--- config.mk ---
export PLATFORM = asap7
export DESIGN_NAME = cordic_vectoring_core
export DESIGN_NICKNAME = d
export VERILOG_FILES = /design/src/rtl/cordic_pkg.sv /design/src/rtl/cordic_atan_rom.sv /design/src/rtl/cordic_vectoring_core.sv
export SDC_FILE = /design/constraint.sdc
export NUM_CORES = 1
export LEC_CHECK = 0
export ABC_AREA = 1
export BUFFER_PORTS_ARGS = -buffer_cell BUFx4_ASAP7_75t_R
export CORE_MARGIN = 1
export CORE_UTILIZATION = 58
export CORNER = BC
export DETAILED_ROUTE_END_ITERATION = 12
export GPL_TIMING_DRIVEN = 0
export PLACE_DENSITY = 0.88
export SKIP_CTS_REPAIR_TIMING = 1
export SKIP_LAST_GASP = 1
export SLEW_MARGIN = 0
export SYNTH_ARGS = -nofsm -noshare
export SYNTH_HDL_FRONTEND = slang
export SYNTH_SLANG_ARGS = --single-unit
--- constraint.sdc ---
# times in ps, capacitances in fF
create_clock -name clk -period 390 [get_ports clk]
set_input_delay 19.5 -clock clk [delete_from_list [all_inputs] [get_ports clk]]
set_output_delay 19.5 -clock clk [all_outputs]
set_load 3 [all_outputs]
--- src/rtl/cordic_pkg.sv ---
// Shared constants for the CORDIC vectoring core: FSM encoding, guard bits and angle/gain constants.
package cordic_pkg;

  localparam logic [1:0] ST_IDLE   = 2'd0;
  localparam logic [1:0] ST_ROTATE = 2'd1;
  localparam logic [1:0] ST_SCALE  = 2'd2;
  localparam logic [1:0] ST_DONE   = 2'd3;

  localparam int GUARD_BITS = 2;

  // Binary angle for 180 degrees (2^16 LSB per turn).
  localparam logic [15:0] ANGLE_PI = 16'h8000;

  // 1/K in Q15, used by the optional gain compensation step.
  localparam int K_INV_Q15 = 19898;

endpackage

--- src/rtl/cordic_atan_rom.sv ---
// Arctangent ROM: atan(2^-addr) as a 16-bit binary angle (2^16 LSB per turn), rounded to nearest.
module cordic_atan_rom (
  input  logic [3:0]  addr,
  output logic [15:0] data
);

  always_comb begin
    data = 16'd0;
    case (addr)
      4'd0:  data = 16'd8192;
      4'd1:  data = 16'd4836;
      4'd2:  data = 16'd2555;
      4'd3:  data = 16'd1297;
      4'd4:  data = 16'd651;
      4'd5:  data = 16'd326;
      4'd6:  data = 16'd163;
      4'd7:  data = 16'd81;
      4'd8:  data = 16'd41;
      4'd9:  data = 16'd20;
      4'd10: data = 16'd10;
      4'd11: data = 16'd5;
      4'd12: data = 16'd3;
      4'd13: data = 16'd1;
      4'd14: data = 16'd1;
      default: data = 16'd0;
    endcase
  end

endmodule

--- src/rtl/cordic_vectoring_core.sv ---
// Iterative CORDIC vectoring engine: magnitude and atan2 angle of (x_in, y_in).
// Optional gain compensation state enabled by defining CORDIC_GAIN_COMP_EN.
module cordic_vectoring_core
  import cordic_pkg::*;
#(
  parameter int WORD_LENGTH    = 16,
  parameter int ADDRESS_LENGTH = 4,
  parameter int ITERATIONS     = 16
) (
  input  logic                     clk,
  input  logic                     rst_n,
  input  logic                     start,
  input  logic [WORD_LENGTH-1:0]   x_in,
  input  logic [WORD_LENGTH-1:0]   y_in,
  output logic                     busy,
  output logic                     done,
  output logic [WORD_LENGTH+1:0]   mag_out,
  output logic [WORD_LENGTH-1:0]   angle_out
);

  localparam int XW = WORD_LENGTH + GUARD_BITS;
  localparam logic [ADDRESS_LENGTH-1:0] LAST_ITER = ADDRESS_LENGTH'(ITERATIONS - 1);

  logic [1:0]                state_q, state_d;
  logic signed [XW-1:0]      x_q, x_d, y_q, y_d;
  logic signed [XW-1:0]      x_ext, y_ext, x_sh, y_sh;
  logic [WORD_LENGTH-1:0]    z_q, z_d;
  logic [ADDRESS_LENGTH-1:0] iter_q, iter_d;
  logic                      zero_q, zero_d;
  logic                      done_q, done_d;
  logic [XW-1:0]             mag_q, mag_d;
  logic [WORD_LENGTH-1:0]    angle_q, angle_d;
  logic [15:0]               atan_w;
  logic [WORD_LENGTH-1:0]    atan_a;

  cordic_atan_rom u_rom (
    .addr (iter_q),
    .data (atan_w)
  );

  assign atan_a = WORD_LENGTH'(atan_w);
  assign x_ext  = {{GUARD_BITS{x_in[WORD_LENGTH-1]}}, x_in};
  assign y_ext  = {{GUARD_BITS{y_in[WORD_LENGTH-1]}}, y_in};
  assign x_sh   = x_q >>> iter_q;
  assign y_sh   = y_q >>> iter_q;

`ifdef CORDIC_GAIN_COMP_EN
  localparam logic signed [16:0] K_S = 17'(K_INV_Q15);
  logic signed [XW+16:0] prod;
  assign prod = x_q * K_S;
`endif

  always_comb begin
    state_d = state_q;
    x_d     = x_q;
    y_d     = y_q;
    z_d     = z_q;
    iter_d  = iter_q;
    zero_d  = zero_q;
    done_d  = 1'b0;
    mag_d   = mag_q;
    angle_d = angle_q;
    case (state_q)
      ST_IDLE: begin
        if (start) begin
          // Pre-rotate left-half-plane inputs by 180 degrees so the iterations converge.
          if (x_in[WORD_LENGTH-1]) begin
            x_d = -x_ext;
            y_d = -y_ext;
            z_d = WORD_LENGTH'(ANGLE_PI);
          end else begin
            x_d = x_ext;
            y_d = y_ext;
            z_d = '0;
          end
          iter_d  = '0;
          zero_d  = (x_in == '0) && (y_in == '0);
          state_d = ST_ROTATE;
        end
      end
      ST_ROTATE: begin
        if (!y_q[XW-1]) begin
          x_d = x_q + y_sh;
          y_d = y_q - x_sh;
          z_d = z_q + atan_a;
        end else begin
          x_d = x_q - y_sh;
          y_d = y_q + x_sh;
          z_d = z_q - atan_a;
        end
        iter_d = iter_q + 1'b1;
        if (iter_q == LAST_ITER) begin
          iter_d = '0;
`ifdef CORDIC_GAIN_COMP_EN
          state_d = ST_SCALE;
`else
          state_d = ST_DONE;
`endif
        end
      end
`ifdef CORDIC_GAIN_COMP_EN
      ST_SCALE: begin
        x_d     = prod[XW+14:15];
        state_d = ST_DONE;
      end
`endif
      ST_DONE: begin
        // A zero vector never converges in y, so its angle is forced to 0.
        mag_d   = x_q;
        angle_d = zero_q ? '0 : z_q;
        done_d  = 1'b1;
        state_d = ST_IDLE;
      end
      default: state_d = ST_IDLE;
    endcase
  end

  always_ff @(posedge clk or negedge rst_n) begin
    if (!rst_n) begin
      state_q <= ST_IDLE;
      x_q     <= '0;
      y_q     <= '0;
      z_q     <= '0;
      iter_q  <= '0;
      zero_q  <= 1'b0;
      done_q  <= 1'b0;
      mag_q   <= '0;
      angle_q <= '0;
    end else begin
      state_q <= state_d;
      x_q     <= x_d;
      y_q     <= y_d;
      z_q     <= z_d;
      iter_q  <= iter_d;
      zero_q  <= zero_d;
      done_q  <= done_d;
      mag_q   <= mag_d;
      angle_q <= angle_d;
    end
  end

  assign busy      = (state_q != ST_IDLE);
  assign done      = done_q;
  assign mag_out   = mag_q;
  assign angle_out = angle_q;

endmodule
==> results.tsv, run 1 <==
stage	metric	value	unit
outcome	outcome	complete, but fails checks	
outcome	failing checks	hold timing, setup timing	
timing	Final Hold Vio Count	9	
clock_network	TritonCTS clock tree	built	
detailed_routing	initial detailed-routing violation count	307	
placed_design	Placer Congestion	0.651	
placed_design	placed instance count	2236	
detailed_routing	Antenna Nets Post-Route	0	
synthesis	Cells after Synth	1931	
floorplanning	die height	21.3	um
floorplanning	die width	21.3	um
finish	Final Instance Count excl. Fillers	2403	
worst_setup_path	CP Capture Type	register	
timing	Max Slew Vio Count	0	
timing	RSZ-0062 raised after global routing	yes	
detailed_routing	DRC viols	0	
synthesis	ys flop type	DFFASRHQNx1	
hold_path	Hold Path Class	primary input to asynchronous set/reset pin	
floorplanning	core box area	369	sq um
timing	clock skew	5.45	ps
finish	area added between synthesis and finish	16.3	%
finish	most common cell after layout, fill and taps aside	INVx1	
worst_setup_path	element type at the critical path start	register	
timing	Fin Hold WS	-6.19	ps
detailed_routing	Pre-Repair DR Iteration Count	4	
finish	share of post-route cells with drive strength above 1	28.6	%
worst_setup_path	Crit path arrival time	468	ps
grt	first-pass GRT wire length	8.31	mm
timing	final setup fails	31	
floorplanning	die area	453	sq um
finish	most frequent cells in the layout	INVx1 (277), OAI21x1 (236), NOR2x1 (223)	
clock_network	# clock sinks	94	
clock_network	latest clock arrival within the worst-skew pair	55	ps
grt	All-Layer GR Usage	14.5	%
worst_setup_path	WS Path Type	register to register	
synthesis	synth top area cells	DFFASRHQNx1 (17%), OAI21x1 (13%), AOI21x1 (12%), NAND2x1 (9.9%), NOR2x1 (9.7%)	
timing	Worst Tran Pin Value	225	ps
grt	vias in the first global route	15900	
detailed_routing	Detailed Route WL	6.03	mm
detailed_routing	Routed wire per std cell	2.51	um
floorplanning	Ports	71	
clock_network	CTS buffer count	9	
finish	antenna fix cells	0	
synthesis	top-area cell type share of the netlist area	16.5	%
floorplanning	Initial Utilization	58.5	%
synthesis	area leader, netlist	DFFASRHQNx1	
clock_network	Max Buffers Root-to-Sink	2	
timing	Max Fclk	2330	MHz
finish	fillcell total	1545	
synthesis	post-synthesis cell area	215	sq um
clock_network	clock-pin slew of the registers on the worst-case setup and hold paths	23	ps
timing	Slew HR	29.8	%
placed_design	Port Buf Inserts	70	
synthesis	Syn Area/Cell	0.112	sq um
run	max-cap violations	0	
synthesis	Yosys cell types	49	
synthesis	ys async rst share	100	%
detailed_routing	via density per instance	7.82	
timing	min cycle time layout	430	ps
clock_network	Root Buffer	BUFx4	
clock_network	H-tree levels	3	
timing	Final Cycle Share	110	%
worst_setup_path	Critical Path RT	429	ps
synthesis	Seq/Total Area, Yosys	16.5	%
placed_design	DP HPWL	4.45	mm
detailed_routing	via count	18800	
worst_setup_path	critical path fanouts, max	10	
grt	GR Overflow Total	0	
synthesis	Syn. warnings	1	
grt	largest net degree at the start of global routing	95	
finish	Nets	2295	
floorplanning	row count	71	
timing	final worst slack	-39.6	ps
synthesis	Synth Register Bits	94	
==> state kept, by name (all words and copies together), names as in the netlist <==
signal	count
mag_out	18
x_q	18
y_q	18
angle_out	16
z_q	16
iter_q	4
state_q	2
done	1
zero_q	1
==> logic make-up after synthesis <==
logic type	Yosys count	synth area share, %
buffers and inverters	408	11.7
xor gates and xnor gates	65	4.86
AOI/OAI and AO/OA	641	33.5
and+or+nand+nor	713	32.8
adders and majority gates	9	0.683
other	1	0.0203
DFF	94	16.5
==> per-stage QoR <==
step	utilization, %	TNS (ps)	instance area [sq um]	setup WS, ps
6_report	68.0	-748	251	-39.6
5_1_grt	68.0	-985	251	-46.9
4_1_cts	63.2	-701	233	-45.1
3_5_place_dp	62.6	-580	231	-38.7
3_3_place_gp	62.6	-485	231	-34.6
2_1_floorplan	-	0	220	0.835
==> worst max-delay path, cell delays in order, from the launching register on <==
cell and delay [ps]:
DFFASRHQNx1 45, BUFx6f 19, BUFx12f 15, BUFx12f 21
BUFx12f 16, AOI21x1 17, OAI21x1 11, AOI21x1 15
NOR2x1 15, NAND2x1 18, INVx2 15, NAND2x2 13
NOR2x1 13, AOI21x1 16, NAND2x1 15, NAND2x1 15
NOR2x1 16, OAI21x1 21, NOR2x1 13, NAND2x1 14
NAND2x1 9, XOR2x2 25, NAND2x1 7, AOI22x1 13
==> per-layer routing <==
layer  part of all wire, %  GRT usage (%)  wire length (um)  vias up
M1                       -              -                 -     6766
M2                      28           31.1              1680     9917
M3                      51           30.9              3050     1819
M4                      16           5.38               988      261
M5                     4.8           2.75               289       20
M6                    0.30          0.193                18        4
M7                   0.033              0                 2        -
==> final timing paths <==
path / cells past startpoint / endpoint / slack [ps] / from
worst max-delay path: 23 / y_q[12] / -40 / iter_q[1]
worst min-delay path: 2 / angle_out[12] / -6 / rst_n
worst max register to register: 23 / y_q[12] / -40 / iter_q[1]
worst min register to register: 1 / z_q[1] / 38 / z_q[1]
max in group asynchronous: 2 / x_q[12] / 329 / rst_n
min in group clk: 4 / y_q[7] / 2 / y_in[7]
==> cell type report <==
cell class | count | area [sq um] | area share (%)
buffer | 104 | 11.5 | 4.61
clock buffer | 11 | 1.22 | 0.489
clock inverter | 5 | 0.700 | 0.279
inverter | 304 | 14.0 | 5.58
multi-input combinational | 1428 | 158 | 63.1
sequential | 94 | 35.6 | 14.2
tap | 142 | 4.14 | 1.65
tie | 94 | 4.11 | 1.64
timing repair buffer | 221 | 21.1 | 8.44
==> synth_stat cells (2+ instances only) <==
cell type    count
AOI21x1        215
BUFx12f         12
OR3x1            3
BUFx4f           4
AOI221x1         2
BUFx6f          12
NAND3x2          3
FAx1             4
OR2x2           10
NAND3x1         32
OR4x1            2
OAI21x1        236
MAJx2            5
XOR2x2          56
NOR2x1         240
BUFx4            2
BUFx2           57
XOR2x1           2
OAI22x1          4
NOR3x1          36
AO21x1         105
BUFx3           13
OA211x2          5
INVx2           12
NAND2x1        243
INVx1          288
NAND2x2         18
BUFx5            4
AND2x2          60
AOI211x1         3
AO22x1           2
AO221x1          2
AOI22x1         10
OA21x2          37
XNOR2x2          6
AND3x1          37
AND5x1           2
AO32x1          19
NOR2x2          25
DFFASRHQNx1     94
Power of run 1 is left out: the tool's default activity adds up to more than one toggle a clock period on the data nets, which glitch-free logic cannot reach.
==> run 2, diff against run 1 <==
Settings changed: GPL_TIMING_DRIVEN 0 to not set.
==> results.tsv, run 2 (same netlist as run 1, synthesis figures left out) <==
stage	metric	value	unit	change
detailed_routing	via density per instance	7.54		was 7.82
detailed_routing	via count	18900		was 18800
timing	Max Slew Vio Count	0		unchanged
floorplanning	Ports	71		unchanged
worst_setup_path	most used cell, CP	NAND2x1		unchanged
finish	register area	35.6	sq um	unchanged
finish	area of the multi-input gates	157	sq um	was 158 sq um
detailed_routing	DR WL M3	3.04	mm	was 3.05 mm
grt	first-pass GRT wire length	8.26	mm	was 8.31 mm
worst_setup_path	WP depth	23		unchanged
timing	RSZ-0062 raised after global routing	yes		unchanged
clock_network	# clock sinks	94		unchanged
floorplanning	die width	21.3	um	unchanged
timing	final worst slack	-32.5	ps	was -39.6 ps
detailed_routing	DRC viols	0		unchanged
timing	final setup fails	29		was 31
worst_setup_path	WS Path Type	register to register		unchanged
clock_network	TritonCTS clock tree	built		unchanged
worst_setup_path	Crit path arrival time	466	ps	was 468 ps
timing	Final Cycle Share	108	%	was 110%
clock_network	latest clock arrival within the worst-skew pair	57	ps	was 55 ps
clock_network	H-tree levels	3		unchanged
finish	Final Core Density	70.2	%	was 68.0%
detailed_routing	initial detailed-routing violation count	270		was 307
outcome	failing checks	hold timing, setup timing		unchanged
grt	largest net degree at the start of global routing	95		unchanged
timing	clock skew	6.54	ps	was 5.45 ps
timing	Slew HR	40.2	%	was 29.8%
clock_network	Max Buffers Root-to-Sink	2		unchanged
placed_design	DP HPWL	4.28	mm	was 4.45 mm
timing	min cycle time layout	422	ps	was 430 ps
run	max-cap violations	0		unchanged
outcome	outcome	complete, but fails checks		unchanged
detailed_routing	Pre-Repair DR Iteration Count	4		unchanged
timing	Max Fclk	2370	MHz	was 2330 MHz
finish	area added between synthesis and finish	20.1	%	was 16.3%
hold_path	hold path cells	4		
floorplanning	core box area	369	sq um	unchanged
finish	share of post-route cells with drive strength above 1	30.7	%	was 28.6%
worst_setup_path	Max stage delay on crit path	55	ps	was 45 ps
timing	total negative setup slack	-604	ps	was -748 ps
worst_setup_path	CP Capture Type	register		unchanged
hold_path	Hold Path Class	primary input to register		was primary input to asynchronous set/reset pin
timing	Fin Hold WS	-0.471	ps	was -6.19 ps
floorplanning	row count	71		unchanged
detailed_routing	M2 WL	1.66	mm	was 1.68 mm
finish	Nets	2396		was 2295
clock_network	CTS buffer count	9		unchanged
finish	most frequent cells in the layout	BUFx3 (291), INVx1 (280), OAI21x1 (236)		was INVx1 (277), OAI21x1 (236), NOR2x1 (223)
placed_design	Placer Congestion	0.621		was 0.651
floorplanning	die area	453	sq um	unchanged
worst_setup_path	critical path fanouts, max	11		was 10
detailed_routing	top routing layer used	M7		unchanged
floorplanning	die height	21.3	um	unchanged
worst_setup_path	Critical Path RT	434	ps	was 429 ps
detailed_routing	Antenna Nets Post-Route	0		unchanged
worst_setup_path	delay-heaviest family, CP	simple AND/OR/NAND/NOR gates		unchanged
worst_setup_path	crit path max-delay cell type	DFFASRHQNx1		unchanged
worst_setup_path	worst reg2reg path depth	23		unchanged
clock_network	clock-pin slew of the registers on the worst-case setup and hold paths	25	ps	was 23 ps
clock_network	Root Buffer	BUFx4		unchanged
detailed_routing	Detailed Route WL	5.68	mm	was 6.03 mm
floorplanning	Initial Utilization	58.5	%	unchanged
finish	fillcell total	1398		was 1545
worst_setup_path	crit-path cells	BUFx6f -> INVx11 -> BUFx12f -> NAND2x2 -> AOI21x1 -> OAI21x1 -> AOI21x1 -> INVx1 -> NAND2x1 -> NAND2x1 -> NOR2x2 -> NAND3x2 -> NOR2x2 -> AOI21x1 -> NAND2x1 -> NAND3x1 -> NAND2x1 -> NOR2x1 -> NAND2x1 -> NOR2x1 -> BUFx3 -> NOR3x1 -> OAI21x1		was BUFx6f -> BUFx12f -> BUFx12f -> BUFx12f -> AOI21x1 -> OAI21x1 -> AOI21x1 -> NOR2x1 -> NAND2x1 -> INVx2 -> NAND2x2 -> NOR2x1 -> AOI21x1 -> NAND2x1 -> NAND2x1 -> NOR2x1 -> OAI21x1 -> NOR2x1 -> NAND2x1 -> NAND2x1 -> XOR2x2 -> NAND2x1 -> AOI22x1
grt	GR Overflow Total	0		unchanged
detailed_routing	Routed wire per std cell	2.27	um	was 2.51 um
grt	vias in the first global route	17000		was 15900
placed_design	Port Buf Inserts	70		unchanged
finish	most common cell after layout, fill and taps aside	BUFx3		was INVx1
grt	All-Layer GR Usage	13.9	%	was 14.5%
worst_setup_path	element type at the critical path start	register		unchanged
detailed_routing	M4 WL	775	um	was 988 um
timing	Final Hold Vio Count	1		was 9
timing	Worst Tran Pin Value	192	ps	was 225 ps
finish	antenna fix cells	0		unchanged
worst_setup_path	Critical path buffers and inverters	5		unchanged
==> run 2: through the flow <==
step                      std cells  setup slack [ps]  hold WS, ps  area (sq um)
after floorplan                2024             0.835         2.60           220
after CTS                      2461             -26.1        -16.4           251
final                          2504             -32.5       -0.471           259
after global placement         2445             -12.9         37.1           249
after detailed placement       2445             -21.7         38.5           249
after global routing           2504             -43.3      -0.0454           259
==> run 2: cell type report <==
type                       count  share of cell area [%]
clock buffer                  10                   0.423
clock inverter                 6                   0.406
inverter                     304                    5.38
multi-input combinational   1428                    60.6
sequential                    94                    13.8
tap                          142                    1.60
tie                           94                    1.59
timing repair buffer         425                    16.2
timing repair inverter         1                  0.0451
==> run 2: worst reg2reg max path, stage by stage, from the launching register on <==
cell and delay, ps:
DFFASRHQNx1 55, BUFx6f 23, INVx11 10, BUFx12f 25, NAND2x2 12, AOI21x1 17
OAI21x1 17, AOI21x1 14, INVx1 13, NAND2x1 11, NAND2x1 14, NOR2x2 15
NAND3x2 21, NOR2x2 20, AOI21x1 17, NAND2x1 13, NAND3x1 20, NAND2x1 11
NOR2x1 17, NAND2x1 14, NOR2x1 14, BUFx3 16, NOR3x1 11, OAI21x1 11
==> run 2: path summary, 6_finish.rpt <==
check | start | endpoint | slack, ps
worst min register to register | z_q[1] | z_q[1] | 38
worst max-delay path | iter_q[0] | x_q[17] | -32
worst min-delay path | y_in[15] | y_q[15] | -0.5
max in group asynchronous | rst_n | y_q[10] | 334
worst max register to register | iter_q[0] | x_q[17] | -32
min in group asynchronous | rst_n | angle_out[12] | 3
==> run 2: layer usage <==
metal,global-route usage (%),vias up
M7,0,-
M6,0,2
M5,2.90,4
M4,3.38,199
M3,30.7,1627
M2,29.9,10100
M1,-,6969
Power of run 2 is left out for the same reason.
==> run 3, diff against run 2 <==
Settings changed: ABC_AREA 1 to not set, BUFFER_PORTS_ARGS -buffer_cell BUFx4_ASAP7_75t_R to not set, CORE_MARGIN 1 to not set, CORE_UTILIZATION 58 to 59, DONT_BUFFER_PORTS set to 1, PLACE_DENSITY 0.88 to 0.87.
==> results.tsv, run 3 <==
stage	metric	value	unit	change
synthesis	Syn Area/Cell	0.122	sq um	was 0.112 sq um
outcome	failing checks	setup timing		was hold timing, setup timing
grt	largest net degree at the start of global routing	95		unchanged
synthesis	largest family of logic cells by synthesized area	compound AO/OA/AOI/OAI gates		unchanged
timing	Slew HR	31.4	%	was 40.2%
timing	final worst slack	-82.5	ps	was -32.5 ps
detailed_routing	DR WL M3	2.42	mm	was 3.04 mm
clock_network	TritonCTS clock tree	built		unchanged
placed_design	Port Buf Inserts	0		was 70
clock_network	H-tree levels	3		unchanged
detailed_routing	Pre-Repair DR Iteration Count	4		unchanged
floorplanning	die width	19	um	was 21.3 um
finish	register area	35.6	sq um	unchanged
detailed_routing	M4 WL	693	um	was 775 um
synthesis	synth cell count leaders	NAND2x1 (138), AO21x1 (137), INVx1 (106), DFFASRHQNx1 (94), BUFx2 (92)		was INVx1 (288), NAND2x1 (243), NOR2x1 (240), OAI21x1 (236), AOI21x1 (215)
floorplanning	die area	361	sq um	was 453 sq um
clock_network	CTS buffer count	9		unchanged
floorplanning	die height	19	um	was 21.3 um
finish	most common cell after layout, fill and taps aside	BUFx3		unchanged
synthesis	ys flop type	DFFASRHQNx1		unchanged
synthesis	adder-cell share of the synthesized area	2.94	%	was 0.683%
clock_network	# clock sinks	94		unchanged
timing	final setup fails	32		was 29
synthesis	complex-gate fraction of the synthesized area	33.2	%	was 33.5%
worst_setup_path	CP Capture Type	register		unchanged
timing	clock skew	6.15	ps	was 6.54 ps
grt	first-pass GRT wire length	6.58	mm	was 8.26 mm
timing	min cycle time layout	473	ps	was 422 ps
grt	GR Overflow Total	0		unchanged
synthesis	most numerous cell in the Yosys netlist	NAND2x1		was INVx1
outcome	outcome	complete, but fails checks		unchanged
detailed_routing	via count	15500		was 18900
synthesis	Seq/Total Area, Yosys	20.9	%	was 16.5%
timing	Final Hold Vio Count	0		was 1
floorplanning	row count	62		was 71
detailed_routing	Detailed Route WL	4.63	mm	was 5.68 mm
placed_design	Placer Congestion	0.622		was 0.621
floorplanning	Ports	71		unchanged
synthesis	post-synthesis cell area	171	sq um	was 215 sq um
synthesis	Syn. warnings	1		unchanged
timing	RSZ-0062 raised after global routing	yes		unchanged
timing	Fin Hold WS	1.22	ps	was -0.471 ps
finish	Nets	1840		was 2396
run	max-cap violations	0		unchanged
finish	fillcell total	1169		was 1398
clock_network	Max Buffers Root-to-Sink	2		unchanged
synthesis	Simple-Gate Fraction of Synth Area	24.1	%	was 32.8%
finish	antenna fix cells	0		unchanged
synthesis	synth top area cells	DFFASRHQNx1 (21%), XNOR2x2 (7.4%), NAND2x1 (7.1%), AO21x1 (7.0%), OA211x2 (5.3%)		was DFFASRHQNx1 (17%), OAI21x1 (13%), AOI21x1 (12%), NAND2x1 (9.9%), NOR2x1 (9.7%)
detailed_routing	initial detailed-routing violation count	459		was 270
synthesis	area leader, netlist	DFFASRHQNx1		unchanged
detailed_routing	DRC viols	0		unchanged
worst_setup_path	element type at the critical path start	register		unchanged
synthesis	Synth Register Bits	94		unchanged
hold_path	Hold Path Class	primary input to asynchronous set/reset pin		was primary input to register
detailed_routing	via density per instance	8.03		was 7.54
clock_network	latest clock arrival within the worst-skew pair	54	ps	was 57 ps
worst_setup_path	Crit path arrival time	512	ps	was 466 ps
timing	Max Fclk	2120	MHz	was 2370 MHz
synthesis	Yosys cell types	48		was 49
grt	All-Layer GR Usage	13.9	%	about the same
floorplanning	Initial Utilization	60.1	%	was 58.5%
finish	area of the multi-input gates	122	sq um	was 157 sq um
worst_setup_path	Critical Path RT	430	ps	was 434 ps
timing	Worst Tran Pin Value	220	ps	was 192 ps
detailed_routing	M2 WL	1.41	mm	was 1.66 mm
clock_network	Root Buffer	BUFx4		unchanged
detailed_routing	Routed wire per std cell	2.40	um	was 2.27 um
finish	Final Core Density	73.8	%	was 70.2%
floorplanning	core box area	284	sq um	was 369 sq um
synthesis	ys async rst share	100	%	unchanged
synthesis	Cells after Synth	1397		was 1931
timing	Max Slew Vio Count	0		unchanged
grt	vias in the first global route	13400		was 17000
clock_network	clock-pin slew of the registers on the worst-case setup and hold paths	27	ps	was 25 ps
finish	most frequent cells in the layout	BUFx3 (330), AO21x1 (133), NAND2x1 (132)		was BUFx3 (291), INVx1 (280), OAI21x1 (236)
timing	Final Cycle Share	121	%	was 108%
worst_setup_path	WS Path Type	register to register		unchanged
finish	area added between synthesis and finish	22.9	%	was 20.1%
placed_design	DP HPWL	3.23	mm	was 4.28 mm
synthesis	top-area cell type share of the netlist area	20.9	%	was 16.5%
finish	share of post-route cells with drive strength above 1	48.6	%	was 30.7%
synthesis	XOR/XNOR Fraction of Synth Area	10.9	%	was 4.86%
detailed_routing	Antenna Nets Post-Route	0		unchanged
worst_setup_path	critical path fanouts, max	33		was 11
## run 3: stage by stage
| step | std cells | setup WS (ps) | cell area, sq um | setup TNS (ps) |
|---|---|---|---|---|
| 2_1_floorplan | 1490 | -99.9 | 177 | -881 |
| 3_3_place_gp | 1838 | -56.4 | 200 | -1103 |
| 3_5_place_dp | 1838 | -62.6 | 200 | -1231 |
| 4_1_cts | 1854 | -70.6 | 203 | -1427 |
| 5_1_grt | 1930 | -84.3 | 210 | -1874 |
| 6_report | 1930 | -82.5 | 210 | -1663 |
## run 3: area by class of cell
type                    instances  area share, %
multi-input cells            1085           58.3
flip-flops and latches         94           17.0
clock inverters                 7          0.786
clock buffers                   9          0.438
well taps                     124           1.73
repair buffers                410           17.5
inverters                     107           2.27
tie cells                      94           1.96
## run 3: logic make-up after synthesis
kind of cell	count (synthesis)
flip-flops	94
buffers and inverters	217
AND/OR/NAND/NOR	452
AO/OA/AOI/OAI	482
other	1
XOR/XNOR	115
adder cells (fa/ha/maj)	36
## run 3: final timing paths
path / startpoint / to / depth (start not counted) / slack (ps)
worst max-delay path: iter_q[2] / x_q[16] / 16 / -83
max in group asynchronous: rst_n / mag_out[0] / 5 / 278
min in group clk: x_in[1] / x_q[1] / 3 / 3
worst max register to register: iter_q[2] / x_q[16] / 16 / -83
worst min register to register: angle_out[15] / angle_out[15] / 1 / 39
worst min-delay path: rst_n / x_q[0] / 4 / 1
## run 3: per-layer routing
layer	track usage (%)	vias up	share of wire, %
M2	31.3	8270	30
M4	3.56	112	15
M5	2.05	0	2.3
M7	0	-	0
M3	30.2	1474	52
M1	-	5639	-
M6	0	0	0
## run 3: worst max-delay path: stages, from the launching register on
cell and delay (ps):
DFFASRHQNx1 57, INVx2 15, BUFx4 34, OR3x1 31, OA211x2 28, OR4x1 33
OR4x1 35, OR4x1 37, BUFx3 18, NAND3x1 11, AO221x1 22, AOI221x1 18
OA31x2 25, OA211x2 25, XNOR2x1 19, OA21x2 20, OAI21x1 9
Power of run 3 is left out for the same reason.
